$ cat config.mk
export PLATFORM = asap7
export DESIGN_NAME = tmp_sensor_i2c_slave
export DESIGN_NICKNAME = d
export VERILOG_FILES = /design/src/rtl/tmp_sensor_i2c_slave.sv
export SDC_FILE = /design/constraint.sdc
export NUM_CORES = 1
export LEC_CHECK = 0
export BUFFER_PORTS_ARGS = -buffer_cell BUFx4_ASAP7_75t_R
export CAP_MARGIN = 20
export CELL_PAD_IN_SITES_DETAIL_PLACEMENT = 1
export CELL_PAD_IN_SITES_GLOBAL_PLACEMENT = 1
export CORE_MARGIN = 3
export CORE_UTILIZATION = 48
export CORNER = TC
export DETAILED_ROUTE_END_ITERATION = 8
export GPL_TIMING_DRIVEN = 0
export MAX_ROUTING_LAYER = M5
export PLACE_DENSITY = 0.86
export SLEW_MARGIN = 20
export SYNTH_ARGS = -nofsm -noshare
export SYNTH_HDL_FRONTEND = slang
export SYNTH_SLANG_ARGS = --single-unit
$ cat constraint.sdc
# times in ps, capacitances in fF
create_clock -name CLK100MHZ -period 321 [get_ports CLK100MHZ]
set_input_delay 48.15 -clock CLK100MHZ [delete_from_list [all_inputs] [get_ports CLK100MHZ]]
set_output_delay 48.15 -clock CLK100MHZ [all_outputs]
set_load 10 [all_outputs]
$ cat src/rtl/tmp_sensor_i2c_slave.sv
// I2C slave front end for a temperature sensor. Exposes a small register
// map (temperature MSB/LSB, configuration, device ID) behind an 8-bit
// auto-incrementing pointer. SDA is open drain: sda_oe = 1 pulls it low.
module tmp_sensor_i2c_slave #(
    parameter logic [6:0] SLAVE_ADDR = 7'h4B,
    parameter logic [7:0] DEV_ID     = 8'hCB
) (
    input  logic        CLK100MHZ,
    input  logic        reset,
    input  logic        scl_in,
    input  logic        sda_in,
    output logic        sda_oe,
    input  logic [15:0] temp_value,
    output logic [7:0]  cfg_reg,
    output logic        busy,
    output logic        rd_done
);

    typedef enum logic [2:0] {
        IDLE, ADDR, ADDR_ACK, WR_BYTE, WR_ACK, RD_BYTE, RD_ACK, WAIT_STOP
    } state_t;

    state_t      state_q, state_d;
    logic [2:0]  scl_sync_q, scl_sync_d;   // [1:0] synchroniser, [2] previous synced value
    logic [2:0]  sda_sync_q, sda_sync_d;
    logic        scl_s, scl_p, sda_s, sda_p;
    logic        scl_rise, scl_fall, start_det, stop_det;
    logic [3:0]  bit_cnt_q, bit_cnt_d;
    logic [7:0]  shift_q, shift_d;         // incoming byte
    logic [7:0]  tx_q, tx_d;               // outgoing byte, current bit in [7]
    logic [7:0]  ptr_q, ptr_d;
    logic [7:0]  cfg_q, cfg_d;
    logic [15:0] snap_q, snap_d;           // temperature frozen for one read transaction
    logic        sda_oe_q, sda_oe_d;
    logic        busy_q, busy_d;
    logic        rd_done_q, rd_done_d;
    logic        phase_q, phase_d;         // second half of an ACK slot
    logic        first_q, first_d;         // next written byte is the pointer
    logic        rw_q, rw_d;
    logic [7:0]  rx_byte, rd_byte;

    function automatic logic [7:0] reg_read(input logic [7:0] ptr, input logic [15:0] snap,
                                            input logic [7:0] cfg);
        case (ptr)
            8'h00:   return snap[15:8];
            8'h01:   return snap[7:0];
            8'h03:   return cfg;
            8'h0B:   return DEV_ID;
            default: return 8'h00;
        endcase
    endfunction

    assign scl_s     = scl_sync_q[1];
    assign scl_p     = scl_sync_q[2];
    assign sda_s     = sda_sync_q[1];
    assign sda_p     = sda_sync_q[2];
    assign scl_rise  = scl_s & ~scl_p;
    assign scl_fall  = ~scl_s & scl_p;
    assign start_det = scl_s & scl_p & sda_p & ~sda_s;
    assign stop_det  = scl_s & scl_p & ~sda_p & sda_s;

    assign sda_oe  = sda_oe_q;
    assign cfg_reg = cfg_q;
    assign busy    = busy_q;
    assign rd_done = rd_done_q;

    // Next-state, bus drive and register updates from synchronised SCL/SDA events.
    always_comb begin
        // NOTE: every _d takes its current value first, so no path through this block can infer a latch.
        state_d    = state_q;
        scl_sync_d = {scl_sync_q[1:0], scl_in};
        sda_sync_d = {sda_sync_q[1:0], sda_in};
        bit_cnt_d  = bit_cnt_q;
        shift_d    = shift_q;
        tx_d       = tx_q;
        ptr_d      = ptr_q;
        cfg_d      = cfg_q;
        snap_d     = snap_q;
        sda_oe_d   = sda_oe_q;
        busy_d     = busy_q;
        rd_done_d  = 1'b0;
        phase_d    = phase_q;
        first_d    = first_q;
        rw_d       = rw_q;
        rx_byte    = {shift_q[6:0], sda_s};
        // A fresh read byte comes straight from the live input when the snapshot is taken.
        rd_byte    = reg_read(ptr_q, (state_q == ADDR_ACK) ? temp_value : snap_q, cfg_q);

        if (stop_det) begin
            state_d  = IDLE;
            sda_oe_d = 1'b0;
            busy_d   = 1'b0;
        end else if (start_det) begin
            state_d   = ADDR;
            sda_oe_d  = 1'b0;
            bit_cnt_d = 4'd0;
            shift_d   = 8'h00;
            phase_d   = 1'b0;
        end else begin
            case (state_q)
                IDLE: ;
                ADDR: begin
                    if (scl_rise) begin
                        shift_d   = rx_byte;
                        bit_cnt_d = bit_cnt_q + 4'd1;
                        if (bit_cnt_q == 4'd7) begin
                            bit_cnt_d = 4'd0;
                            phase_d   = 1'b0;
                            if (rx_byte[7:1] == SLAVE_ADDR) begin
                                state_d = ADDR_ACK;
                                rw_d    = rx_byte[0];
                                busy_d  = 1'b1;
                            end else begin
                                state_d = WAIT_STOP;
                                busy_d  = 1'b0;
                            end
                        end
                    end
                end
                ADDR_ACK: begin
                    if (scl_fall) begin
                        if (!phase_q) begin
                            sda_oe_d = 1'b1;
                            phase_d  = 1'b1;
                        end else begin
                            phase_d   = 1'b0;
                            bit_cnt_d = 4'd0;
                            if (rw_q) begin
                                state_d  = RD_BYTE;
                                snap_d   = temp_value;
                                tx_d     = rd_byte;
                                sda_oe_d = ~rd_byte[7];
                            end else begin
                                state_d  = WR_BYTE;
                                first_d  = 1'b1;
                                sda_oe_d = 1'b0;
                            end
                        end
                    end
                end
                WR_BYTE: begin
                    if (scl_rise) begin
                        shift_d   = rx_byte;
                        bit_cnt_d = bit_cnt_q + 4'd1;
                        if (bit_cnt_q == 4'd7) begin
                            bit_cnt_d = 4'd0;
                            phase_d   = 1'b0;
                            state_d   = WR_ACK;
                            if (first_q) begin
                                ptr_d   = rx_byte;
                                first_d = 1'b0;
                            end else begin
                                if (ptr_q == 8'h03) cfg_d = rx_byte;
                                ptr_d = ptr_q + 8'd1;
                            end
                        end
                    end
                end
                WR_ACK: begin
                    if (scl_fall) begin
                        if (!phase_q) begin
                            sda_oe_d = 1'b1;
                            phase_d  = 1'b1;
                        end else begin
                            sda_oe_d = 1'b0;
                            phase_d  = 1'b0;
                            state_d  = WR_BYTE;
                        end
                    end
                end
                RD_BYTE: begin
                    if (scl_rise) begin
                        bit_cnt_d = bit_cnt_q + 4'd1;
                    end else if (scl_fall) begin
                        if (bit_cnt_q == 4'd8) begin
                            state_d   = RD_ACK;
                            sda_oe_d  = 1'b0;
                            bit_cnt_d = 4'd0;
                            phase_d   = 1'b0;
                        end else begin
                            tx_d     = {tx_q[6:0], 1'b0};
                            sda_oe_d = ~tx_q[6];
                        end
                    end
                end
                RD_ACK: begin
                    if (scl_rise) begin
                        rd_done_d = 1'b1;
                        ptr_d     = ptr_q + 8'd1;
                        if (sda_s) state_d = WAIT_STOP;
                        else       phase_d = 1'b1;
                    end else if (scl_fall && phase_q) begin
                        state_d   = RD_BYTE;
                        phase_d   = 1'b0;
                        bit_cnt_d = 4'd0;
                        tx_d      = rd_byte;
                        sda_oe_d  = ~rd_byte[7];
                    end
                end
                WAIT_STOP: sda_oe_d = 1'b0;
                default:   state_d  = IDLE;
            endcase
        end
    end

    // State register with synchronous reset; synchronisers idle high like the bus.
    always_ff @(posedge CLK100MHZ) begin
        // NOTE: non-blocking assignments so every flop samples values from before this edge.
        if (reset) begin
            state_q    <= IDLE;
            scl_sync_q <= 3'b111;
            sda_sync_q <= 3'b111;
            bit_cnt_q  <= 4'd0;
            shift_q    <= 8'h00;
            tx_q       <= 8'h00;
            ptr_q      <= 8'h00;
            cfg_q      <= 8'h00;
            snap_q     <= 16'h0000;
            sda_oe_q   <= 1'b0;
            busy_q     <= 1'b0;
            rd_done_q  <= 1'b0;
            phase_q    <= 1'b0;
            first_q    <= 1'b0;
            rw_q       <= 1'b0;
        end else begin
            state_q    <= state_d;
            scl_sync_q <= scl_sync_d;
            sda_sync_q <= sda_sync_d;
            bit_cnt_q  <= bit_cnt_d;
            shift_q    <= shift_d;
            tx_q       <= tx_d;
            ptr_q      <= ptr_d;
            cfg_q      <= cfg_d;
            snap_q     <= snap_d;
            sda_oe_q   <= sda_oe_d;
            busy_q     <= busy_d;
            rd_done_q  <= rd_done_d;
            phase_q    <= phase_d;
            first_q    <= first_d;
            rw_q       <= rw_d;
        end
    end

endmodule
==> metrics.txt, run 1 <==
# TYPE chip_impl_metric gauge
chip_impl_info{name="synth.top_cells.by_count",value="DFFHQNx1 (65), NAND2x1 (53), OA211x2 (48)"} 1
chip_impl_metric{name="asyncSetResetFlopFracSynth",unit=""} 0
chip_impl_info{name="synth_most_common_cell",value="DFFHQNx1"} 1
chip_impl_metric{name="maxSlewHeadroom",unit=""} 0.7401
chip_impl_info{name="most_used_flip_flop_cell_after_synthesis",value="DFFHQNx1"} 1
chip_impl_metric{name="worst_hold_check_slack",unit="ps"} 13.68
chip_impl_metric{name="synth_cell_types",unit=""} 43
chip_impl_metric{name="clk_latency",unit="ps"} 65
chip_impl_info{name="hold_path_class",value="in -> reg"} 1
chip_impl_metric{name="stdcell_count",unit=""} 607
chip_impl_metric{name="area.growth.synth_to_final",unit="%"} 12.36
chip_impl_metric{name="hold-path-cell-count",unit=""} 2
chip_impl_info{name="rsz_0062_raised_after_global_routing",value="true"} 1
chip_impl_metric{name="yosys_register_bits",unit=""} 65
chip_impl_info{name="synth_area_leaders",value="DFFHQNx1 (32%), OA211x2 (9.4%), NAND2x1 (7.8%), AO21x1 (5.3%), AND2x2 (4.3%)"} 1
chip_impl_metric{name="vias_per_cell",unit=""} 7.951
chip_impl_metric{name="yosysTopAreaCellShare",unit=""} 0.3189
chip_impl_metric{name="drive_above_1_share",unit=""} 0.3757
chip_impl_metric{name="setup_viol_count_final",unit=""} 0
chip_impl_metric{name="syn_area",unit="um^2"} 59.44
chip_impl_metric{name="num_vias",unit=""} 4826
chip_impl_metric{name="m4RoutedLength",unit="um"} 165
chip_impl_metric{name="wire_per_inst",unit="um"} 2.578
chip_impl_metric{name="maxSlewViolCount",unit=""} 0
chip_impl_metric{name="numPortBuffers",unit=""} 30
chip_impl_metric{name="clkTransAtPathRegs",unit="ps"} 25
chip_impl_metric{name="design.portCount",unit=""} 31
chip_impl_metric{name="hold_viol",unit=""} 0
chip_impl_metric{name="ctsHoldBuffers",unit=""} 0
chip_impl_metric{name="p_switching",unit="mW"} 0.1417
chip_impl_metric{name="finish.net_count",unit=""} 544
chip_impl_metric{name="switching_share",unit=""} 0.2683
chip_impl_metric{name="power_per_cell_area",unit="nW/um^2"} 7908
chip_impl_metric{name="starting_density_of_the_core",unit=""} 0.4972
chip_impl_info{name="hold_path_end",value="scl_sync_q[0]"} 1
chip_impl_metric{name="design.die.area",unit="um^2"} 293.4
chip_impl_info{name="root_buffer",value="BUFx4"} 1
chip_impl_metric{name="syn_avg_cell_area",unit="um^2"} 0.1233
chip_impl_metric{name="ir_drop",unit="uV"} 4415
chip_impl_metric{name="drv_cap",unit=""} 0
chip_impl_metric{name="pin_slew_with_the_least_headroom_to_its_limit",unit="ps"} 83.18
chip_impl_metric{name="pin_count_of_the_biggest_net_entering_global_routing",unit=""} 11
chip_impl_metric{name="synthesis.yosys.warnings",unit=""} 1
chip_impl_info{name="end_kind",value="flip-flop"} 1
chip_impl_metric{name="total_power",unit="mW"} 0.5282
chip_impl_metric{name="post-route-cell-area",unit="um^2"} 66.79
chip_impl_metric{name="pre_cts_slack",unit="ps"} 2.116
chip_impl_metric{name="height_of_the_die",unit="um"} 17.13
chip_impl_info{name="min-delay-start",value="scl_in"} 1
chip_impl_metric{name="cp.required",unit="ps"} 372
chip_impl_metric{name="postSynthCellCount",unit=""} 482
chip_impl_metric{name="slack_of_the_worst_reg_to_reg_path",unit="ps"} 1
chip_impl_metric{name="design.core.area",unit="um^2"} 119.6
chip_impl_metric{name="power_frac_clock",unit=""} 0.368
chip_impl_metric{name="fmaxAchievable",unit="MHz"} 3125
chip_impl_metric{name="multiInputGateArea",unit="um^2"} 35.68
chip_impl_metric{name="clock-sinks",unit=""} 65
chip_impl_metric{name="m2_length",unit="um"} 595
chip_impl_info{name="cts_tree",value="built"} 1
chip_impl_metric{name="grtUsageTotal",unit=""} 0.08118
chip_impl_metric{name="overflow",unit=""} 0
chip_impl_metric{name="floorplan.rows",unit=""} 40
chip_impl_metric{name="post-route-drc-count",unit=""} 0
chip_impl_metric{name="grt_pass1_vias",unit=""} 4458
chip_impl_metric{name="finalCritPeriodShare",unit=""} 0.9970
chip_impl_metric{name="antenna_left",unit=""} 0
chip_impl_info{name="synth_area_leader_cell",value="DFFHQNx1"} 1
chip_impl_metric{name="cts_buffers",unit=""} 9
chip_impl_metric{name="synth-seq-area-share",unit=""} 0.3189
chip_impl_metric{name="crit_arrival",unit="ps"} 371
chip_impl_metric{name="finalSetupTns",unit="ps"} 0
chip_impl_info{name="critical_path.startpoint_type",value="flip-flop"} 1
chip_impl_metric{name="worst-r2r-cell-count",unit=""} 8
chip_impl_metric{name="power.sequential.fraction",unit=""} 0.463
chip_impl_metric{name="fillers",unit=""} 880
chip_impl_metric{name="layout_setup_ws",unit="ps"} 0.9771
chip_impl_metric{name="totalWireLength",unit="um"} 1565
chip_impl_metric{name="grt_first_pass_wirelength",unit="um"} 2406
chip_impl_metric{name="cts_buffer_depth",unit=""} 2
chip_impl_metric{name="critical_path_peak_fanout",unit=""} 10
chip_impl_metric{name="cellInternalPower",unit="mW"} 0.3864
chip_impl_info{name="timing.rr.end",value="cfg_reg[6]"} 1
chip_impl_metric{name="drt-pass1-iter-count",unit=""} 4
chip_impl_metric{name="die_w",unit="um"} 17.13
chip_impl_metric{name="synthesis.nets",unit=""} 502
chip_impl_metric{name="finish.utilization",unit=""} 0.5587
chip_impl_metric{name="detailedRoute.firstIterationViolations",unit=""} 154
chip_impl_info{name="outcome",value="finished, final reports clean"} 1
chip_impl_metric{name="relative_contribution_of_combinational_cells_to_total_power",unit=""} 0.169
chip_impl_metric{name="m3_routed_wirelength",unit="um"} 752
chip_impl_info{name="path_class",value="reg -> reg"} 1
chip_impl_metric{name="register_area",unit="um^2"} 18.97
chip_impl_metric{name="instance_area_at_placement",unit="um^2"} 64.84
chip_impl_metric{name="period_minus_slack",unit="ps"} 320.0
chip_impl_metric{name="cts-htree-levels",unit=""} 3
chip_impl_metric{name="diodes",unit=""} 0
chip_impl_metric{name="leakage",unit="nW"} 69.71
chip_impl_metric{name="detailedPlacementHpwl",unit="um"} 1168
chip_impl_metric{name="placed_cells",unit=""} 592
chip_impl_metric{name="largest_register_ff_count",unit=""} 16
chip_impl_metric{name="skew",unit="ps"} 4.815
chip_impl_metric{name="gp_congestion",unit=""} 0.6487
chip_impl_info{name="timing.rr.start",value="scl_sync_q[2]"} 1
power groups by stage:
stage	Sequential [mW]	Combinational [mW]	Clock [mW]
4_1_cts	0.244	0.0882	0.195
3_5_place_dp	0.254	0.0879	0
6_report	0.244	0.0893	0.195
2_1_floorplan	0.254	0.0704	0
5_1_grt	0.244	0.0922	0.203
3_3_place_gp	0.254	0.0866	0
metal layers:
metal	track usage	up-vias	share of wire
M2	0.1397	2646	0.38
M6	-	0	0
M4	0.01849	40	0.11
M7	-	-	0
M1	-	1830	-
M5	0.02035	0	0.033
M3	0.1237	310	0.48
cell families (layout without fill, tap and decap cells):
logic type / Yosys count / after routing / share of synthesized area
AO/OA/AOI/OAI: 159 / 159 / 0.3117
XOR/XNOR: 1 / 1 / 0.002698
buffers and inverters: 76 / 121 / 0.08094
flip-flops: 65 / 65 / 0.3189
AND/OR/NAND/NOR: 181 / 181 / 0.2857
worst max path at each step:
| stage | start | end | slack (ps) | cells after the start |
|---|---|---|---|---|
| finish | scl_sync_q[2] | cfg_reg[6] | 1 | 8 |
| global route | scl_sync_q[2] | cfg_reg[6] | -4 | 8 |
| CTS | scl_sync_q[2] | cfg_reg[7] | 3 | 8 |
| detailed placement | sda_sync_q[1] | bit_cnt_q[1] | 2 | 7 |
| global placement | sda_sync_q[1] | bit_cnt_q[1] | 4 | 7 |
| floorplan | scl_sync_q[2] | cfg_reg[6] | 27 | 8 |
layout make-up:
| type | instances | area share |
|---|---|---|
| clock buffers | 13 | 0.02620 |
| inverters | 46 | 0.03100 |
| repair buffers | 31 | 0.04715 |
| multi-input cells | 341 | 0.5342 |
| clock inverters | 1 | 0.001091 |
| flip-flops and latches | 65 | 0.2840 |
| plain buffers | 30 | 0.04148 |
| well taps | 80 | 0.03493 |
placed cells by master, fill, tap and decap left out, drive strengths merged, types with 2 or more instances in the layout:
| master | instances |
|---|---|
| INV | 47 |
| NAND2 | 54 |
| OA211 | 48 |
| DFFHQN | 65 |
| NOR2 | 17 |
| AND2 | 31 |
| OAI21 | 8 |
| OA21 | 15 |
| BUF | 74 |
| AOI21 | 11 |
| AND4 | 14 |
| AO21 | 36 |
| AND3 | 18 |
| OR5 | 2 |
| AO33 | 2 |
| NOR3 | 3 |
| AOI211 | 5 |
| OR4 | 11 |
| OA31 | 2 |
| AO221 | 6 |
| OR3 | 20 |
| AO32 | 14 |
| OR2 | 9 |
| AO22 | 6 |
critical path, stage by stage (launching register included):
cell	delay [ps]
DFFHQNx1	64
INVx1	24
OR3x1	43
OR4x1	44
OR3x1	32
BUFx3	29
BUFx6f	27
NAND2x1	11
OA211x2	28
repair_timing:
item / in CTS / in global routing
cloned: 0 / 0
gates resized for setup: 1 / 2
endpoints found under the setup margin: 2 / 12
setup buffers: 0 / 1
(Power assumes the default switching activity.)
==> run 2, diff against run 1 <==
--- a/config.mk
+++ b/config.mk
@@ -10,12 +10,12 @@
 export CELL_PAD_IN_SITES_DETAIL_PLACEMENT = 1
 export CELL_PAD_IN_SITES_GLOBAL_PLACEMENT = 1
 export CORE_MARGIN = 3
-export CORE_UTILIZATION = 48
+export CORE_UTILIZATION = 52
 export CORNER = TC
 export DETAILED_ROUTE_END_ITERATION = 8
 export GPL_TIMING_DRIVEN = 0
 export MAX_ROUTING_LAYER = M5
-export PLACE_DENSITY = 0.86
+export PLACE_DENSITY = 0.91
 export SLEW_MARGIN = 20
 export SYNTH_ARGS = -nofsm -noshare
 export SYNTH_HDL_FRONTEND = slang
==> constraint.sdc (replaced) <==
# times in ps, capacitances in fF
create_clock -name CLK100MHZ -period 413 [get_ports CLK100MHZ]
set_input_delay 61.95 -clock CLK100MHZ [delete_from_list [all_inputs] [get_ports CLK100MHZ]]
set_output_delay 61.95 -clock CLK100MHZ [all_outputs]
set_load 10 [all_outputs]
==> run 2 against run 1 <==
Net effect: combinational power fell by 22%; clock power fell by 16%; sequential cell count did not move; fmax fell by 3.0%; clock skew fell by 0.15 ps; routed wire length rose by 0.83%; first-iteration DRC count rose by 9.1%; design area barely moved; core utilization rose by 5.3 points; largest power group unchanged; highest routed layer unchanged.
==> metrics.txt, run 2 (synthesis results as in run 1) <==
# TYPE chip_impl_metric gauge
chip_impl_metric{name="diodes",unit=""} 0
chip_impl_metric{name="design.core.area",unit="um^2"} 109.1
chip_impl_metric{name="design.die.area",unit="um^2"} 278.6
chip_impl_metric{name="multiInputGateArea",unit="um^2"} 35.68
chip_impl_metric{name="ctsHoldBuffers",unit=""} 0
chip_impl_metric{name="design.portCount",unit=""} 31
chip_impl_metric{name="cts_buffer_depth",unit=""} 2
chip_impl_metric{name="fillers",unit=""} 846
chip_impl_metric{name="grt_pass1_vias",unit=""} 4572
chip_impl_metric{name="grtUsageTotal",unit=""} 0.08738
chip_impl_metric{name="finish.net_count",unit=""} 543
chip_impl_metric{name="finalSetupTns",unit="ps"} 0
chip_impl_info{name="timing.rr.start",value="sda_sync_q[1]"} 1
chip_impl_metric{name="setup_viol_count_final",unit=""} 0
chip_impl_metric{name="maxSlewViolCount",unit=""} 0
chip_impl_info{name="hold_path_class",value="in -> reg"} 1
chip_impl_metric{name="post_cts_resize_count",unit=""} 0
chip_impl_info{name="path_class",value="reg -> reg"} 1
chip_impl_metric{name="ir_drop",unit="uV"} 3556
chip_impl_info{name="critical_path.startpoint_type",value="flip-flop"} 1
chip_impl_metric{name="worst_hold_check_slack",unit="ps"} 27.74
chip_impl_metric{name="num_vias",unit=""} 4898
chip_impl_metric{name="leakage",unit="nW"} 69.72
chip_impl_metric{name="drv_cap",unit=""} 0
chip_impl_metric{name="antenna_left",unit=""} 0
chip_impl_metric{name="placed_cells",unit=""} 588
chip_impl_metric{name="hold_viol",unit=""} 0
chip_impl_metric{name="clkTransAtPathRegs",unit="ps"} 21
chip_impl_metric{name="largest_register_ff_count",unit=""} 16
chip_impl_info{name="cts_tree",value="built"} 1
chip_impl_metric{name="worst-r2r-cell-count",unit=""} 7
chip_impl_metric{name="starting_density_of_the_core",unit=""} 0.5446
chip_impl_metric{name="hold-path-cell-count",unit=""} 2
chip_impl_info{name="min-delay-start",value="scl_in"} 1
chip_impl_metric{name="grt_first_pass_wirelength",unit="um"} 2447
chip_impl_metric{name="finalCritPeriodShare",unit=""} 0.7985
chip_impl_metric{name="drive_above_1_share",unit=""} 0.3750
chip_impl_metric{name="stdcell_count",unit=""} 604
chip_impl_info{name="outcome",value="finished, final reports clean"} 1
chip_impl_metric{name="pin_count_of_the_biggest_net_entering_global_routing",unit=""} 12
chip_impl_info{name="startpoint",value="sda_sync_q[1]"} 1
chip_impl_metric{name="area.growth.synth_to_final",unit="%"} 12.39
chip_impl_info{name="rsz_0062_raised_after_global_routing",value="false"} 1
chip_impl_info{name="hold_path_end",value="scl_sync_q[0]"} 1
chip_impl_metric{name="floorplan.rows",unit=""} 38
chip_impl_metric{name="skew",unit="ps"} 4.660
chip_impl_metric{name="clock-sinks",unit=""} 65
chip_impl_metric{name="post-route-drc-count",unit=""} 0
chip_impl_metric{name="cts-htree-levels",unit=""} 3
chip_impl_metric{name="layout_setup_ws",unit="ps"} 83.20
chip_impl_metric{name="cp.required",unit="ps"} 472
chip_impl_metric{name="clk_latency",unit="ps"} 64
chip_impl_metric{name="register_area",unit="um^2"} 18.95
chip_impl_metric{name="wire_per_inst",unit="um"} 2.613
chip_impl_metric{name="numPortBuffers",unit=""} 30
chip_impl_metric{name="period_minus_slack",unit="ps"} 329.8
chip_impl_metric{name="drt-pass1-iter-count",unit=""} 4
chip_impl_metric{name="cts_setup_buffers",unit=""} 0
chip_impl_metric{name="height_of_the_die",unit="um"} 16.69
chip_impl_metric{name="die_w",unit="um"} 16.69
chip_impl_metric{name="cts_buffers",unit=""} 9
chip_impl_metric{name="vias_per_cell",unit=""} 8.109
chip_impl_info{name="root_buffer",value="BUFx4"} 1
chip_impl_metric{name="crit_arrival",unit="ps"} 389
chip_impl_info{name="final_common_cell",value="DFFHQNx1"} 1
chip_impl_metric{name="pin_slew_with_the_least_headroom_to_its_limit",unit="ps"} 82.42
chip_impl_metric{name="detailedPlacementHpwl",unit="um"} 1185
chip_impl_metric{name="detailedRoute.firstIterationViolations",unit=""} 168
chip_impl_metric{name="power_per_cell_area",unit="nW/um^2"} 6342
chip_impl_metric{name="fmaxAchievable",unit="MHz"} 3032
chip_impl_info{name="timing.rr.end",value="bit_cnt_q[1]"} 1
chip_impl_metric{name="slack_of_the_worst_reg_to_reg_path",unit="ps"} 83
chip_impl_metric{name="maxSlewHeadroom",unit=""} 0.7424
chip_impl_info{name="end_kind",value="flip-flop"} 1
chip_impl_info{name="most_frequent_cells_in_the_layout",value="DFFHQNx1 (65), NAND2x1 (53), OA211x2 (48), INVx1 (42), BUFx4 (39)"} 1
chip_impl_metric{name="critical_path_peak_fanout",unit=""} 10
chip_impl_metric{name="pre_cts_slack",unit="ps"} 85.60
chip_impl_metric{name="totalWireLength",unit="um"} 1578
chip_impl_metric{name="gp_congestion",unit=""} 0.6752
chip_impl_metric{name="overflow",unit=""} 0
chip_impl_metric{name="total_power",unit="mW"} 0.4237
[run 2: power by group]
group / internal, mW / switching (mW)
clock: 0.0905 / 0.0739
combinational: 0.0311 / 0.0384
sequential: 0.188 / 0.00180
total: 0.310 / 0.114
[run 2: routing by layer]
metal	GRT usage	routed length [um]
M7	-	0
M2	0.1490	586
M6	-	0
M4	0.01856	154
M5	0.01968	50
M3	0.1369	786
[run 2: per-stage QoR]
step	util	cell area, um^2
floorplan	-	59.44
global placement	0.5930	64.72
detailed placement	0.5930	64.72
CTS	0.6121	66.81
global route	0.6121	66.81
finish	0.6121	66.81
[run 2: worst max path at each step]
stage / end / slack (ps) / cells past startpoint
5_1_grt: bit_cnt_q[1] / 72 / 7
3_5_place_dp: bit_cnt_q[1] / 86 / 7
2_1_floorplan: cfg_reg[6] / 119 / 8
4_1_cts: bit_cnt_q[1] / 82 / 7
3_3_place_gp: bit_cnt_q[1] / 94 / 7
6_report: bit_cnt_q[1] / 83 / 7
[run 2: critical path, stage by stage, from the launching register on]
cell,delay [ps]
DFFHQNx1,82
INVx2,32
OR4x1,49
BUFx2,37
OA21x2,30
AND2x2,22
OR3x1,29
AO33x2,42
[run 2: area by class of cell]
| type | instances | share of cell area |
|---|---|---|
| Clock buffer | 14 | 0.02859 |
| Inverter | 46 | 0.03099 |
| Buffer | 30 | 0.04103 |
| Tap cell | 76 | 0.03317 |
| Multi-Input combinational cell | 341 | 0.5340 |
| Timing Repair Buffer | 30 | 0.04583 |
| Sequential cell | 65 | 0.2837 |
| Clock inverter | 2 | 0.002619 |
